<file path="src/rtl/cp0_exc_ctrl.sv">
// CP0 exception/interrupt controller at M: owns SR/Cause/EPC, raises flush+redirect (req) combinationally,
// registers update on the following edge; no backpressure, the pipeline must honour req in the same cycle.
module cp0_exc_ctrl #(
    parameter logic [31:0] HANDLER_ADDR = 32'h0000_4180,
    parameter int          HWINT_W      = 6
) (
    input  logic               clk,
    input  logic               reset,
    input  logic               valid_m,
    input  logic [31:0]        pc_m,
    input  logic               bd_m,
    input  logic [4:0]         exc_code_m,
    input  logic               eret_m,
    input  logic [HWINT_W-1:0] hw_int,
    input  logic               cp0_we,
    input  logic [4:0]         cp0_addr,
    input  logic [31:0]        cp0_wdata,
    output logic [31:0]        cp0_rdata,
    output logic               req,
    output logic [31:0]        redirect_pc,
    output logic [31:0]        epc,
    output logic               exl
);

    localparam logic [4:0]  REG_SR    = 5'd12;
    localparam logic [4:0]  REG_CAUSE = 5'd13;
    localparam logic [4:0]  REG_EPC   = 5'd14;
    localparam logic [31:0] RESET_PC  = 32'h0000_3000;

    typedef enum logic {NORMAL = 1'b0, HANDLER = 1'b1} state_t;

    state_t             state, state_nxt;
    logic [HWINT_W-1:0] im, ip;
    logic               ie, bd;
    logic [4:0]         exc_code;
    logic [31:0]        epc_q, last_pc, victim_pc, epc_new;
    logic               last_bd, victim_bd;
    logic               int_take, exc_take, eret_take, take, mtc0;

    // The FSM state bit doubles as SR.EXL.
    assign exl       = (state == HANDLER);
    assign int_take  = (|(hw_int & im)) & ie & ~exl;
    assign exc_take  = valid_m & (exc_code_m != 5'd0) & ~exl & ~int_take;
    assign eret_take = valid_m & eret_m & ~int_take & ~exc_take;
    assign take      = int_take | exc_take;
    assign mtc0      = cp0_we & ~take & ~eret_take;

    // A bubble in M means the interrupt lands between instructions: blame the last real one.
    assign victim_pc = valid_m ? pc_m : last_pc;
    assign victim_bd = valid_m ? bd_m : last_bd;
    assign epc_new   = victim_pc - (victim_bd ? 32'd4 : 32'd0);

    assign req         = reset & (take | eret_take);
    assign redirect_pc = !reset   ? 32'd0 :
                         take      ? HANDLER_ADDR :
                         eret_take ? epc_q : 32'd0;
    assign epc         = epc_q;

    always_comb begin
        state_nxt = state;
        if (take)
            state_nxt = HANDLER;
        else if (eret_take)
            state_nxt = NORMAL;
        else if (mtc0 && cp0_addr == REG_SR)
            state_nxt = state_t'(cp0_wdata[1]);
    end

    always_ff @(posedge clk) begin
        if (!reset)
            state <= NORMAL;
        else
            state <= state_nxt;
    end

    always_ff @(posedge clk) begin
        if (!reset) begin
            im       <= '0;
            ie       <= 1'b0;
            bd       <= 1'b0;
            ip       <= '0;
            exc_code <= 5'd0;
            epc_q    <= 32'd0;
            last_pc  <= RESET_PC;
            last_bd  <= 1'b0;
        end else begin
            ip <= hw_int;
            if (valid_m) begin
                last_pc <= pc_m;
                last_bd <= bd_m;
            end
            if (take) begin
                bd       <= victim_bd;
                exc_code <= int_take ? 5'd0 : exc_code_m;
                epc_q    <= epc_new & 32'hFFFF_FFFC;
            end else if (mtc0) begin
                if (cp0_addr == REG_SR) begin
                    im <= cp0_wdata[10 +: HWINT_W];
                    ie <= cp0_wdata[0];
                end
                if (cp0_addr == REG_EPC)
                    epc_q <= cp0_wdata & 32'hFFFF_FFFC;
            end
        end
    end

    always_comb begin
        cp0_rdata = 32'd0;
        case (cp0_addr)
            REG_SR:    cp0_rdata = {16'd0, im, 8'd0, exl, ie};
            REG_CAUSE: cp0_rdata = {bd, 15'd0, ip, 3'd0, exc_code, 2'd0};
            REG_EPC:   cp0_rdata = epc_q;
            default:   cp0_rdata = 32'd0;
        endcase
    end

endmodule

</file>
<file path="config.mk">
export PLATFORM = ihp-sg13g2
export DESIGN_NAME = cp0_exc_ctrl
export DESIGN_NICKNAME = d
export VERILOG_FILES = /design/src/rtl/cp0_exc_ctrl.sv
export SDC_FILE = /design/constraint.sdc
export NUM_CORES = 1
export LEC_CHECK = 0
export ABC_AREA = 1
export BUFFER_PORTS_ARGS = -buffer_cell sg13g2_buf_4
export CAP_MARGIN = 20
export CORE_MARGIN = 24
export CORE_UTILIZATION = 50
export CTS_BUF_LIST = sg13g2_buf_4
export DETAILED_ROUTE_END_ITERATION = 8
export HOLD_SLACK_MARGIN = 0.03
export MAX_ROUTING_LAYER = Metal4
export PLACE_DENSITY = 0.8
export SYNTH_ARGS = -nofsm -noshare
export SYNTH_HDL_FRONTEND = slang
export SYNTH_SLANG_ARGS = --single-unit
</file>
<file path="constraint.sdc">
create_clock -name clk -period 6.2 [get_ports clk]
set_clock_uncertainty 0.05 [all_clocks]
set_input_delay 1.24 -clock clk [delete_from_list [all_inputs] [get_ports clk]]
set_output_delay 1.24 -clock clk [all_outputs]
set_load 0.03 [all_outputs]
</file>
==> results_dict.tcl, run 1 <==
set metrics [dict create \
    avgSynthCellArea_sq_um 13.5 \
    cp_max_fo 8 \
    synth_area_leaders "dfrbpq_1 46%, nor2_1 6.9%, o21ai_1 6.5%" \
    cts.sinks 81 \
    postCtsSetupBuffers 0 \
    r2r-end "epc[12]" \
    violations "fanout limit" \
    port_buffers 177 \
    antenna_found_initial 0 \
    wl_um 23700 \
    critPathMaxStageDelay_ns 0.29 \
    drt_pass1_iterations 4 \
    period_minus_slack_ns 4.55 \
    die_x_um 179 \
    hold_viol_final 0 \
    r2r_start "im[2]" \
    peakVddDrop_mv 1.83 \
    die_y_um 179 \
    grt_pass1_wl_um 35200 \
    synth-main-ff-cell "dfrbpq_1" \
    gp_congestion 0.714 \
    cts_tree "built" \
    p_sw_w 0.000258 \
    clk_pin_slew_ns 0.05 \
    min_path_type "register to register" \
    crit_required_ns 4.91 \
    p_comb_share_pct 16.6 \
    fin_area_sq_um 12100 \
    yosysSeqAreaShare_pct 45.9 \
    path_class "input port to output port" \
    status "finished, violations left" \
    grt_pass1_vias 5010 \
    grt_overflow 0 \
    dp_hpwl_um 19900 \
    swShare_pct 21.6 \
    ant_nets 0 \
    powerDensity_nw_per_um2 98.5 \
    ys_ff_latch 81 \
    leakage_nw 376 \
    max_slew_margin_pct 87.1 \
    drv_cap 0 \
    end_kind "output port" \
    start_util_pct 51.3 \
    syn_inst 639 \
    holdBufCountCts 0 \
    fin_crit_sh_pct 73.4 \
    clkPwrFrac_pct 19.9 \
    clkLatencyLatePin_ns 0.29 \
    postPlaceCellArea_sq_um 11800 \
    cts_max_level 4 \
    worstPathCellList "buf_4 > nand2_1 > o21ai_1 > a221oi_1 > nand3_1 > nand3_1 > nor2b_1 > inv_1 > nor3_1 > inv_1 > buf_1 > buf_1 > nor3_1 > buf_4" \
    fmax_ghz 0.220 \
    drv_fanout 1 \
    final_util_pct 72.1 \
    grtUsageTotal_pct 13.7 \
    slew_viol_final 0 \
    crit_slowest_cell "nor2b_1" \
    num-nets-final 1010 \
    rrSetupSlack_ns 3.36 \
    rsz0062_at_grt "no" \
    layout-drive-gt1-share_pct 22.2 \
    holdPathStages 2 \
    drtIter0Drc 263 \
    antennaDiodeCount 0 \
    min_to "im[1]" \
    critical_path_arrival_ns 3.26 \
    power_frac_seq_pct 63.5 \
    ios 184 \
    setup_tns_ns 0 \
    r2r_cells 16 \
    yosysTopAreaCell "dfrbpq_1" \
    route.detailed.drc 0 \
    area_delta_synth_final_pct 40.4 \
    crit_path_start_kind "input port" \
    grt_max_degree 17 \
    root_buffer "buf_4" \
    tap_cells 0 \
    yosysTopAreaCellShare_pct 45.9 \
    numCtsBuffers 17 \
    core_area_sq_um 16800 \
    clock_path_buffers 2 \
    via_count 5024 \
    rows 34 \
    routedWlPerCell_um 25.3 \
    cts_resized 0 \
    tightestPinTransition_ns 0.323 \
    via_per_inst 5.36 \
    syn_area_sq_um 8650 \
    synthDistinctLibCells 30 \
    p_int_w 0.000937 \
    die_area_sq_um 32200 \
    setup_viol 0 \
    yosysWarnings 1 \
    min_from "im[1]" \
]
how the worst max path moves through the flow:
stage	to	depth (start not counted)	slack (ns)	startpoint
2_1_floorplan	redirect_pc[26]	13	2.20	hw_int[0]
4_1_cts	redirect_pc[26]	14	1.70	hw_int[0]
6_report	redirect_pc[22]	14	1.65	hw_int[2]
3_3_place_gp	redirect_pc[26]	14	1.76	hw_int[0]
5_1_grt	redirect_pc[22]	14	1.46	hw_int[0]
3_5_place_dp	redirect_pc[26]	14	1.71	hw_int[0]
Yosys cell counts (6+ instances only):
library cell	n
a22oi_1	14
o21ai_1	62
nand2b_1	48
nor2_1	82
a21o_1	7
nand4_1	9
nor3_1	22
buf_1	39
nand3_1	23
inv_1	75
nand2_2	7
xnor2_1	6
a21oi_1	49
dfrbpq_1	81
nand2_1	76
nor2b_1	12
power by group through the flow:
stage | Clock [W] | Sequential [W] | Combinational (W)
global route | 0.000266 | 0.000761 | 0.000217
CTS | 0.000244 | 0.000759 | 0.000197
detailed placement | 0 | 0.000769 | 0.000196
floorplan | 0 | 0.000781 | 0.0000951
finish | 0.000238 | 0.000760 | 0.000199
global placement | 0 | 0.000768 | 0.000191
per-stage QoR:
step	instances	hold slack (ns)	total power [W]	worst slack (ns)
after floorplan	722	0.221	0.000876	2.20
after global placement	905	0.241	0.000959	1.76
after detailed placement	905	0.246	0.000964	1.71
after CTS	937	0.261	0.00120	1.70
after global routing	937	0.280	0.00124	1.46
final	937	0.259	0.00120	1.65
flip-flops by register name, summed over array words and instances, names as in the netlist:
name      cells
exl           1
ip            6
im            6
last_pc      30
epc          30
exc_code      5
last_bd       1
bd            1
ie            1
cells by family (layout without fill, tap and decap cells):
logic type / after synthesis / count (layout) / share of synthesized area, %
other cells: 2 / 85 / 0.168
compound gates: 136 / 136 / 15.1
flops: 81 / 81 / 45.9
simple gates: 293 / 293 / 28.3
buf+inv: 119 / 334 / 9.17
xor+xnor: 8 / 8 / 1.34
cell type report:
type | count | area, sq um
fill | 822 | 4710
sequential | 81 | 3970
multi-input combinational | 437 | 3870
timing repair buffer | 226 | 2920
tie | 85 | 617
inverter | 76 | 426
clock buffer | 17 | 247
clock inverter | 15 | 81.6
metal layers:
metal   routed length (um)  GRT usage (%)  vias to the layer above
Metal1                   -              -                     2619
Metal2               12600           26.0                     2274
Metal3               10300           14.7                      131
Metal5                   0              -                        -
Metal4                 816              0                        0
worst max-delay path: cells and delay by family:
family | cells | cell delay, ns
compound gates | 2 | 0.19
buf+inv | 6 | 0.92
simple gates | 6 | 0.91
cells in the final DEF, fill, tap and decap left out, types with 48 or more instances in the layout:
cell,count
buf_4,194
inv_1,90
nor2_1,82
dfrbpq_1,81
tiehi,81
nand2_1,76
o21ai_1,62
a21oi_1,49
buf_1,49
nand2b_1,48
(Power assumes the default switching activity.)
==> run 2: changes to the inputs <==
==> constraint.sdc (replaced) <==
create_clock -name clk -period 4.8 [get_ports clk]
set_clock_uncertainty 0.05 [all_clocks]
set_input_delay 0.96 -clock clk [delete_from_list [all_inputs] [get_ports clk]]
set_output_delay 0.96 -clock clk [all_outputs]
set_load 0.03 [all_outputs]
==> run 2 against run 1 <==
Effect of this change: the flow still finishes with violations (fanout limit); cell count unchanged; sequential share of layout area unchanged; setup slack worse by 0.82 ns; wire length down 2.0%; critical path type unchanged; critical endpoint is now redirect_pc[19]; highest routed layer unchanged.
==> results_dict.tcl, run 2 (synthesis results as in run 1) <==
set metrics [dict create \
    status "finished, violations left" \
    path_class "input port to output port" \
    setup_viol 0 \
    end_kind "output port" \
    clkLatencyLatePin_ns 0.29 \
    violations "fanout limit" \
    num-nets-final 1010 \
    leakage_nw 374 \
    core_area_sq_um 16800 \
    drtIter0Drc 309 \
    cts.sinks 81 \
    drt_pass1_iterations 4 \
    postPlaceCellArea_sq_um 11800 \
    worstPathCellList "buf_4 > inv_1 > o21ai_1 > a221oi_1 > nand3_1 > nand3_1 > nor2b_1 > inv_1 > nor3_1 > inv_1 > buf_1 > buf_1 > nor3_1 > buf_4" \
    clk_pin_slew_ns 0.05 \
    cts_tree "built" \
    grtUsageTotal_pct 13.5 \
    rows 34 \
    tightestPinTransition_ns 0.356 \
    tap_cells 0 \
    antenna_found_initial 0 \
    fin_crit_sh_pct 82.7 \
    cts_max_level 4 \
    grtUsagemetal4_pct 0.114 \
    busiest_layer "Metal2" \
    drv_cap 0 \
    layout-drive-gt1-share_pct 22.2 \
    min_path_type "register to register" \
    peakVddDrop_mv 1.86 \
    cts_resized 0 \
    start_util_pct 51.3 \
    port_buffers 177 \
    route.detailed.drc 0 \
    clock_path_buffers 2 \
    postCtsSetupBuffers 0 \
    wl_um 23200 \
    gp_congestion 0.725 \
    slew_viol_final 0 \
    routedWlPerCell_um 24.8 \
    grt_pass1_wl_um 34800 \
    rsz0062_at_grt "no" \
    dp_slack_ns 0.859 \
    via_count 4951 \
    dp_hpwl_um 19600 \
    layout_common_cells "194 x buf_4, 90 x inv_1, 82 x nor2_1" \
    period_minus_slack_ns 3.97 \
    finalWorstSetupSlack_ns 0.829 \
    cp_max_fo 8 \
    die_x_um 179 \
    drv_fanout 1 \
    grt_util_metal3_pct 15.1 \
    root_buffer "buf_4" \
    holdBufCountCts 0 \
    grt_overflow 0 \
    numCtsBuffers 17 \
    die_area_sq_um 32200 \
    fin_area_sq_um 12100 \
    grt_max_degree 17 \
    crit_path_start_kind "input port" \
    layout_commonest_cell "buf_4" \
    critical_path_arrival_ns 2.96 \
    max_slew_margin_pct 85.8 \
    crit_path_frequent_cell "inv_1" \
    crit_required_ns 3.79 \
    fill_cells 835 \
    hold_ws_ns 0.252 \
    critPathMaxStageDelay_ns 0.23 \
    fmax_ghz 0.252 \
    antennaDiodeCount 0 \
    metal2_usage_pct 24.7 \
    crit_slowest_cell "inv_1" \
    rrSetupSlack_ns 2.04 \
    powerDensity_nw_per_um2 127 \
    via_per_inst 5.28 \
    die_y_um 179 \
    grt_pass1_vias 5051 \
    ios 184 \
    ant_nets 0 \
    hold_viol_final 0 \
    setup_tns_ns 0 \
    area_delta_synth_final_pct 40.4 \
]
-- run 2: cell counts in the layout (fill, tap and decap cells not counted) --
Identical to the previous run, type by type.
-- run 2: critical path, delay by kind of cell --
family | cells | cell delay [ns]
AO/OA/AOI/OAI | 2 | 0.18
buffers and inverters | 7 | 1.01
AND/OR/NAND/NOR | 5 | 0.81
-- run 2: cell type report --
| type | instances | area, sq um | share of cell area [%] |
|---|---|---|---|
| sequential | 81 | 3970 | 32.7 |
| multi-input combinational | 437 | 3870 | 31.9 |
| timing repair buffer | 226 | 2920 | 24.1 |
| tie | 85 | 617 | 5.08 |
| inverter | 76 | 426 | 3.51 |
| clock buffer | 17 | 247 | 2.03 |
| clock inverter | 15 | 81.6 | 0.673 |
-- run 2: where the power goes --
| part | internal, W | switching, W |
|---|---|---|
| logic | 0.000109 | 0.000146 |
| clock network | 0.000139 | 0.000169 |
| registers | 0.000964 | 0.0000173 |
| total | 0.00121 | 0.000333 |
-- run 2: path summary, 6_finish.rpt --
check             depth (start not counted)         endpoint       start
setup / recovery                         14  redirect_pc[19]   hw_int[0]
hold / removal                            2               bd          bd
setup reg to reg                         16          epc[31]  last_pc[2]
hold reg to reg                           2               bd          bd
-- run 2: stage by stage --
stage               total power, W  instances  utilization [%]
global route               0.00161        937             72.1
detailed placement         0.00124        905             70.1
finish                     0.00154        937             72.1
floorplan                  0.00113        722                -
CTS                        0.00155        937             72.1
global placement           0.00124        905             70.1
-- run 2: per-layer routing --
metal	share of wire [%]	wire [um]
Metal4	3.2	736
Metal3	44	10300
Metal2	53	12200
Metal5	0	0
==> run 3: changes to the inputs <==
--- a/config.mk
+++ b/config.mk
@@ -9,7 +9,7 @@
 export BUFFER_PORTS_ARGS = -buffer_cell sg13g2_buf_4
 export CAP_MARGIN = 20
 export CORE_MARGIN = 24
-export CORE_UTILIZATION = 50
+export CORE_UTILIZATION = 48
 export CTS_BUF_LIST = sg13g2_buf_4
 export DETAILED_ROUTE_END_ITERATION = 8
 export HOLD_SLACK_MARGIN = 0.03
==> constraint.sdc (replaced) <==
create_clock -name clk -period 3.6 [get_ports clk]
set_clock_uncertainty 0.05 [all_clocks]
set_input_delay 0.72 -clock clk [delete_from_list [all_inputs] [get_ports clk]]
set_output_delay 0.72 -clock clk [all_outputs]
set_load 0.03 [all_outputs]
==> run 3 against run 2 <==
Effect of this change: the run still ends with fanout limit unresolved; count of clock-buffer cells in the layout is the same; sequential power grew 34%; global-route usage shrank 0.079 points; sequential share of layout area shrank 0.073 points; wire length grew 3.7%; utilization shrank 1.4 points; critical path depth shrank 1; first-iteration DRC count shrank 5.8%; power grew 33%; non-clock buffer count grew 3; highest routed layer unchanged.
==> results_dict.tcl, run 3 (synthesis results as in run 1) <==
set metrics [dict create \
    ant_nets 0 \
    cts_resized 0 \
    grtUsageTotal_pct 13.4 \
    area_delta_synth_final_pct 40.7 \
    postPlaceCellArea_sq_um 11800 \
    tightestPinTransition_ns 0.356 \
    numCtsBuffers 17 \
    fill_cells 869 \
    root_buffer "buf_4" \
    wl_metal2_um 12800 \
    crit_required_ns 2.83 \
    gp_congestion 0.760 \
    critPathTopFamily "buffers and inverters" \
    antenna_found_initial 0 \
    leakage_nw 395 \
    rsz0062_at_grt "no" \
    rows 34 \
    violations "fanout limit" \
    setup_viol 0 \
    end_kind "output port" \
    core_area_sq_um 17200 \
    grt_pass1_vias 5109 \
    cts_tree "built" \
    drv_cap 0 \
    num-nets-final 1013 \
    postCtsSetupBuffers 0 \
    cp_max_fo 8 \
    holdBufCountCts 0 \
    layout_common_cells "194 x buf_4, 90 x inv_1, 82 x nor2_1" \
    highest_layer "Metal4" \
    dr_wl_metal3_um 10400 \
    die_area_sq_um 33200 \
    clkLatencyLatePin_ns 0.28 \
    peakVddDrop_mv 5.39 \
    metal4_length_um 910 \
    fin_area_sq_um 12200 \
    start_util_pct 50.2 \
    layout-drive-gt1-share_pct 22.3 \
    crit_path_start_kind "input port" \
    hold_viol_final 0 \
    critical_path_arrival_ns 2.59 \
    slew_viol_final 0 \
    wl_um 24100 \
    clk_pin_slew_ns 0.05 \
    worstPathCellList "buf_4 > buf_2 > inv_8 > buf_1 > nor3_1 > nor2b_2 > inv_1 > nor3_1 > inv_1 > buf_1 > buf_1 > nor3_1 > buf_4" \
    drv_fanout 1 \
    antennaDiodeCount 0 \
    clock_path_buffers 2 \
    powerDensity_nw_per_um2 169 \
    placedCellCount 908 \
    dp_hpwl_um 20400 \
    period_minus_slack_ns 3.36 \
    cts_max_level 4 \
    die_x_um 182 \
    path_buf_inv 9 \
    layout_commonest_cell "buf_4" \
    grt_overflow 0 \
    cts.sinks 81 \
    min_path_type "register to register" \
    port_buffers 177 \
    max_slew_margin_pct 85.8 \
    dp_slack_ns 0.122 \
    status "finished, violations left" \
    crit_slowest_cell "nor3_1" \
    instances_no_fill 940 \
    fmax_ghz 0.298 \
    final_util_pct 70.7 \
    fin_crit_sh_pct 93.2 \
    via_per_inst 5.44 \
    finalWorstSetupSlack_ns 0.243 \
    grt_max_degree 17 \
    tap_cells 0 \
    drt_pass1_iterations 5 \
    ios 184 \
    critPathMaxStageDelay_ns 0.25 \
    setup_tns_ns 0 \
    grt_pass1_wl_um 36300 \
    route.detailed.drc 0 \
    via_count 5109 \
    die_y_um 182 \
    routedWlPerCell_um 25.6 \
    drtIter0Drc 291 \
    path_class "input port to output port" \
]
-- run 3: cell count changes in the layout (fill, tap and decap cells not counted) --
cell / before / now
buf_1: 49 / 51
buf_2: 0 / 1
nor2b_2: 0 / 1
nor2b_1: 12 / 11
-- run 3: worst paths after layout --
| check | end | depth (start not counted) | slack [ns] | start |
|---|---|---|---|---|
| setup / recovery | redirect_pc[29] | 13 | 0.24 | valid_m |
| hold / removal | im[3] | 2 | 0.26 | im[3] |
| setup reg to reg | epc[31] | 16 | 0.92 | last_pc[2] |
| hold reg to reg | im[3] | 2 | 0.26 | im[3] |
-- run 3: worst min-delay path: stages, from the launching register on --
cell	delay [ns]
dfrbpq_1	0.19
inv_1	0.04
a21oi_1	0.05
-- run 3: stage by stage --
stage               hold slack, ns  total power (W)
CTS                          0.258          0.00206
floorplan                    0.221          0.00151
global placement             0.241          0.00165
finish                       0.257          0.00206
global route                 0.276          0.00214
detailed placement           0.243          0.00166
-- run 3: cell type report --
| type | instances | area [sq um] | share of cell area [%] |
|---|---|---|---|
| flip-flops and latches | 81 | 3970 | 32.6 |
| clock buffers | 17 | 247 | 2.03 |
| clock inverters | 15 | 81.6 | 0.671 |
| inverters | 76 | 426 | 3.51 |
| multi-input cells | 437 | 3870 | 31.9 |
| repair buffers | 229 | 2950 | 24.2 |
| tie cells | 85 | 617 | 5.07 |
-- run 3: routing by layer --
layer	track usage [%]	vias to the layer above
Metal1	-	2634
Metal2	25.0	2322
Metal3	14.7	153
Metal4	0.0268	0
Metal5	-	-
-- run 3: power breakdown --
part	switching [W]	total [W]	internal, W
logic	0.000198	0.000344	0.000146
registers	0.0000226	0.00131	0.00129
clock network	0.000221	0.000406	0.000185
total	0.000442	0.00206	0.00162
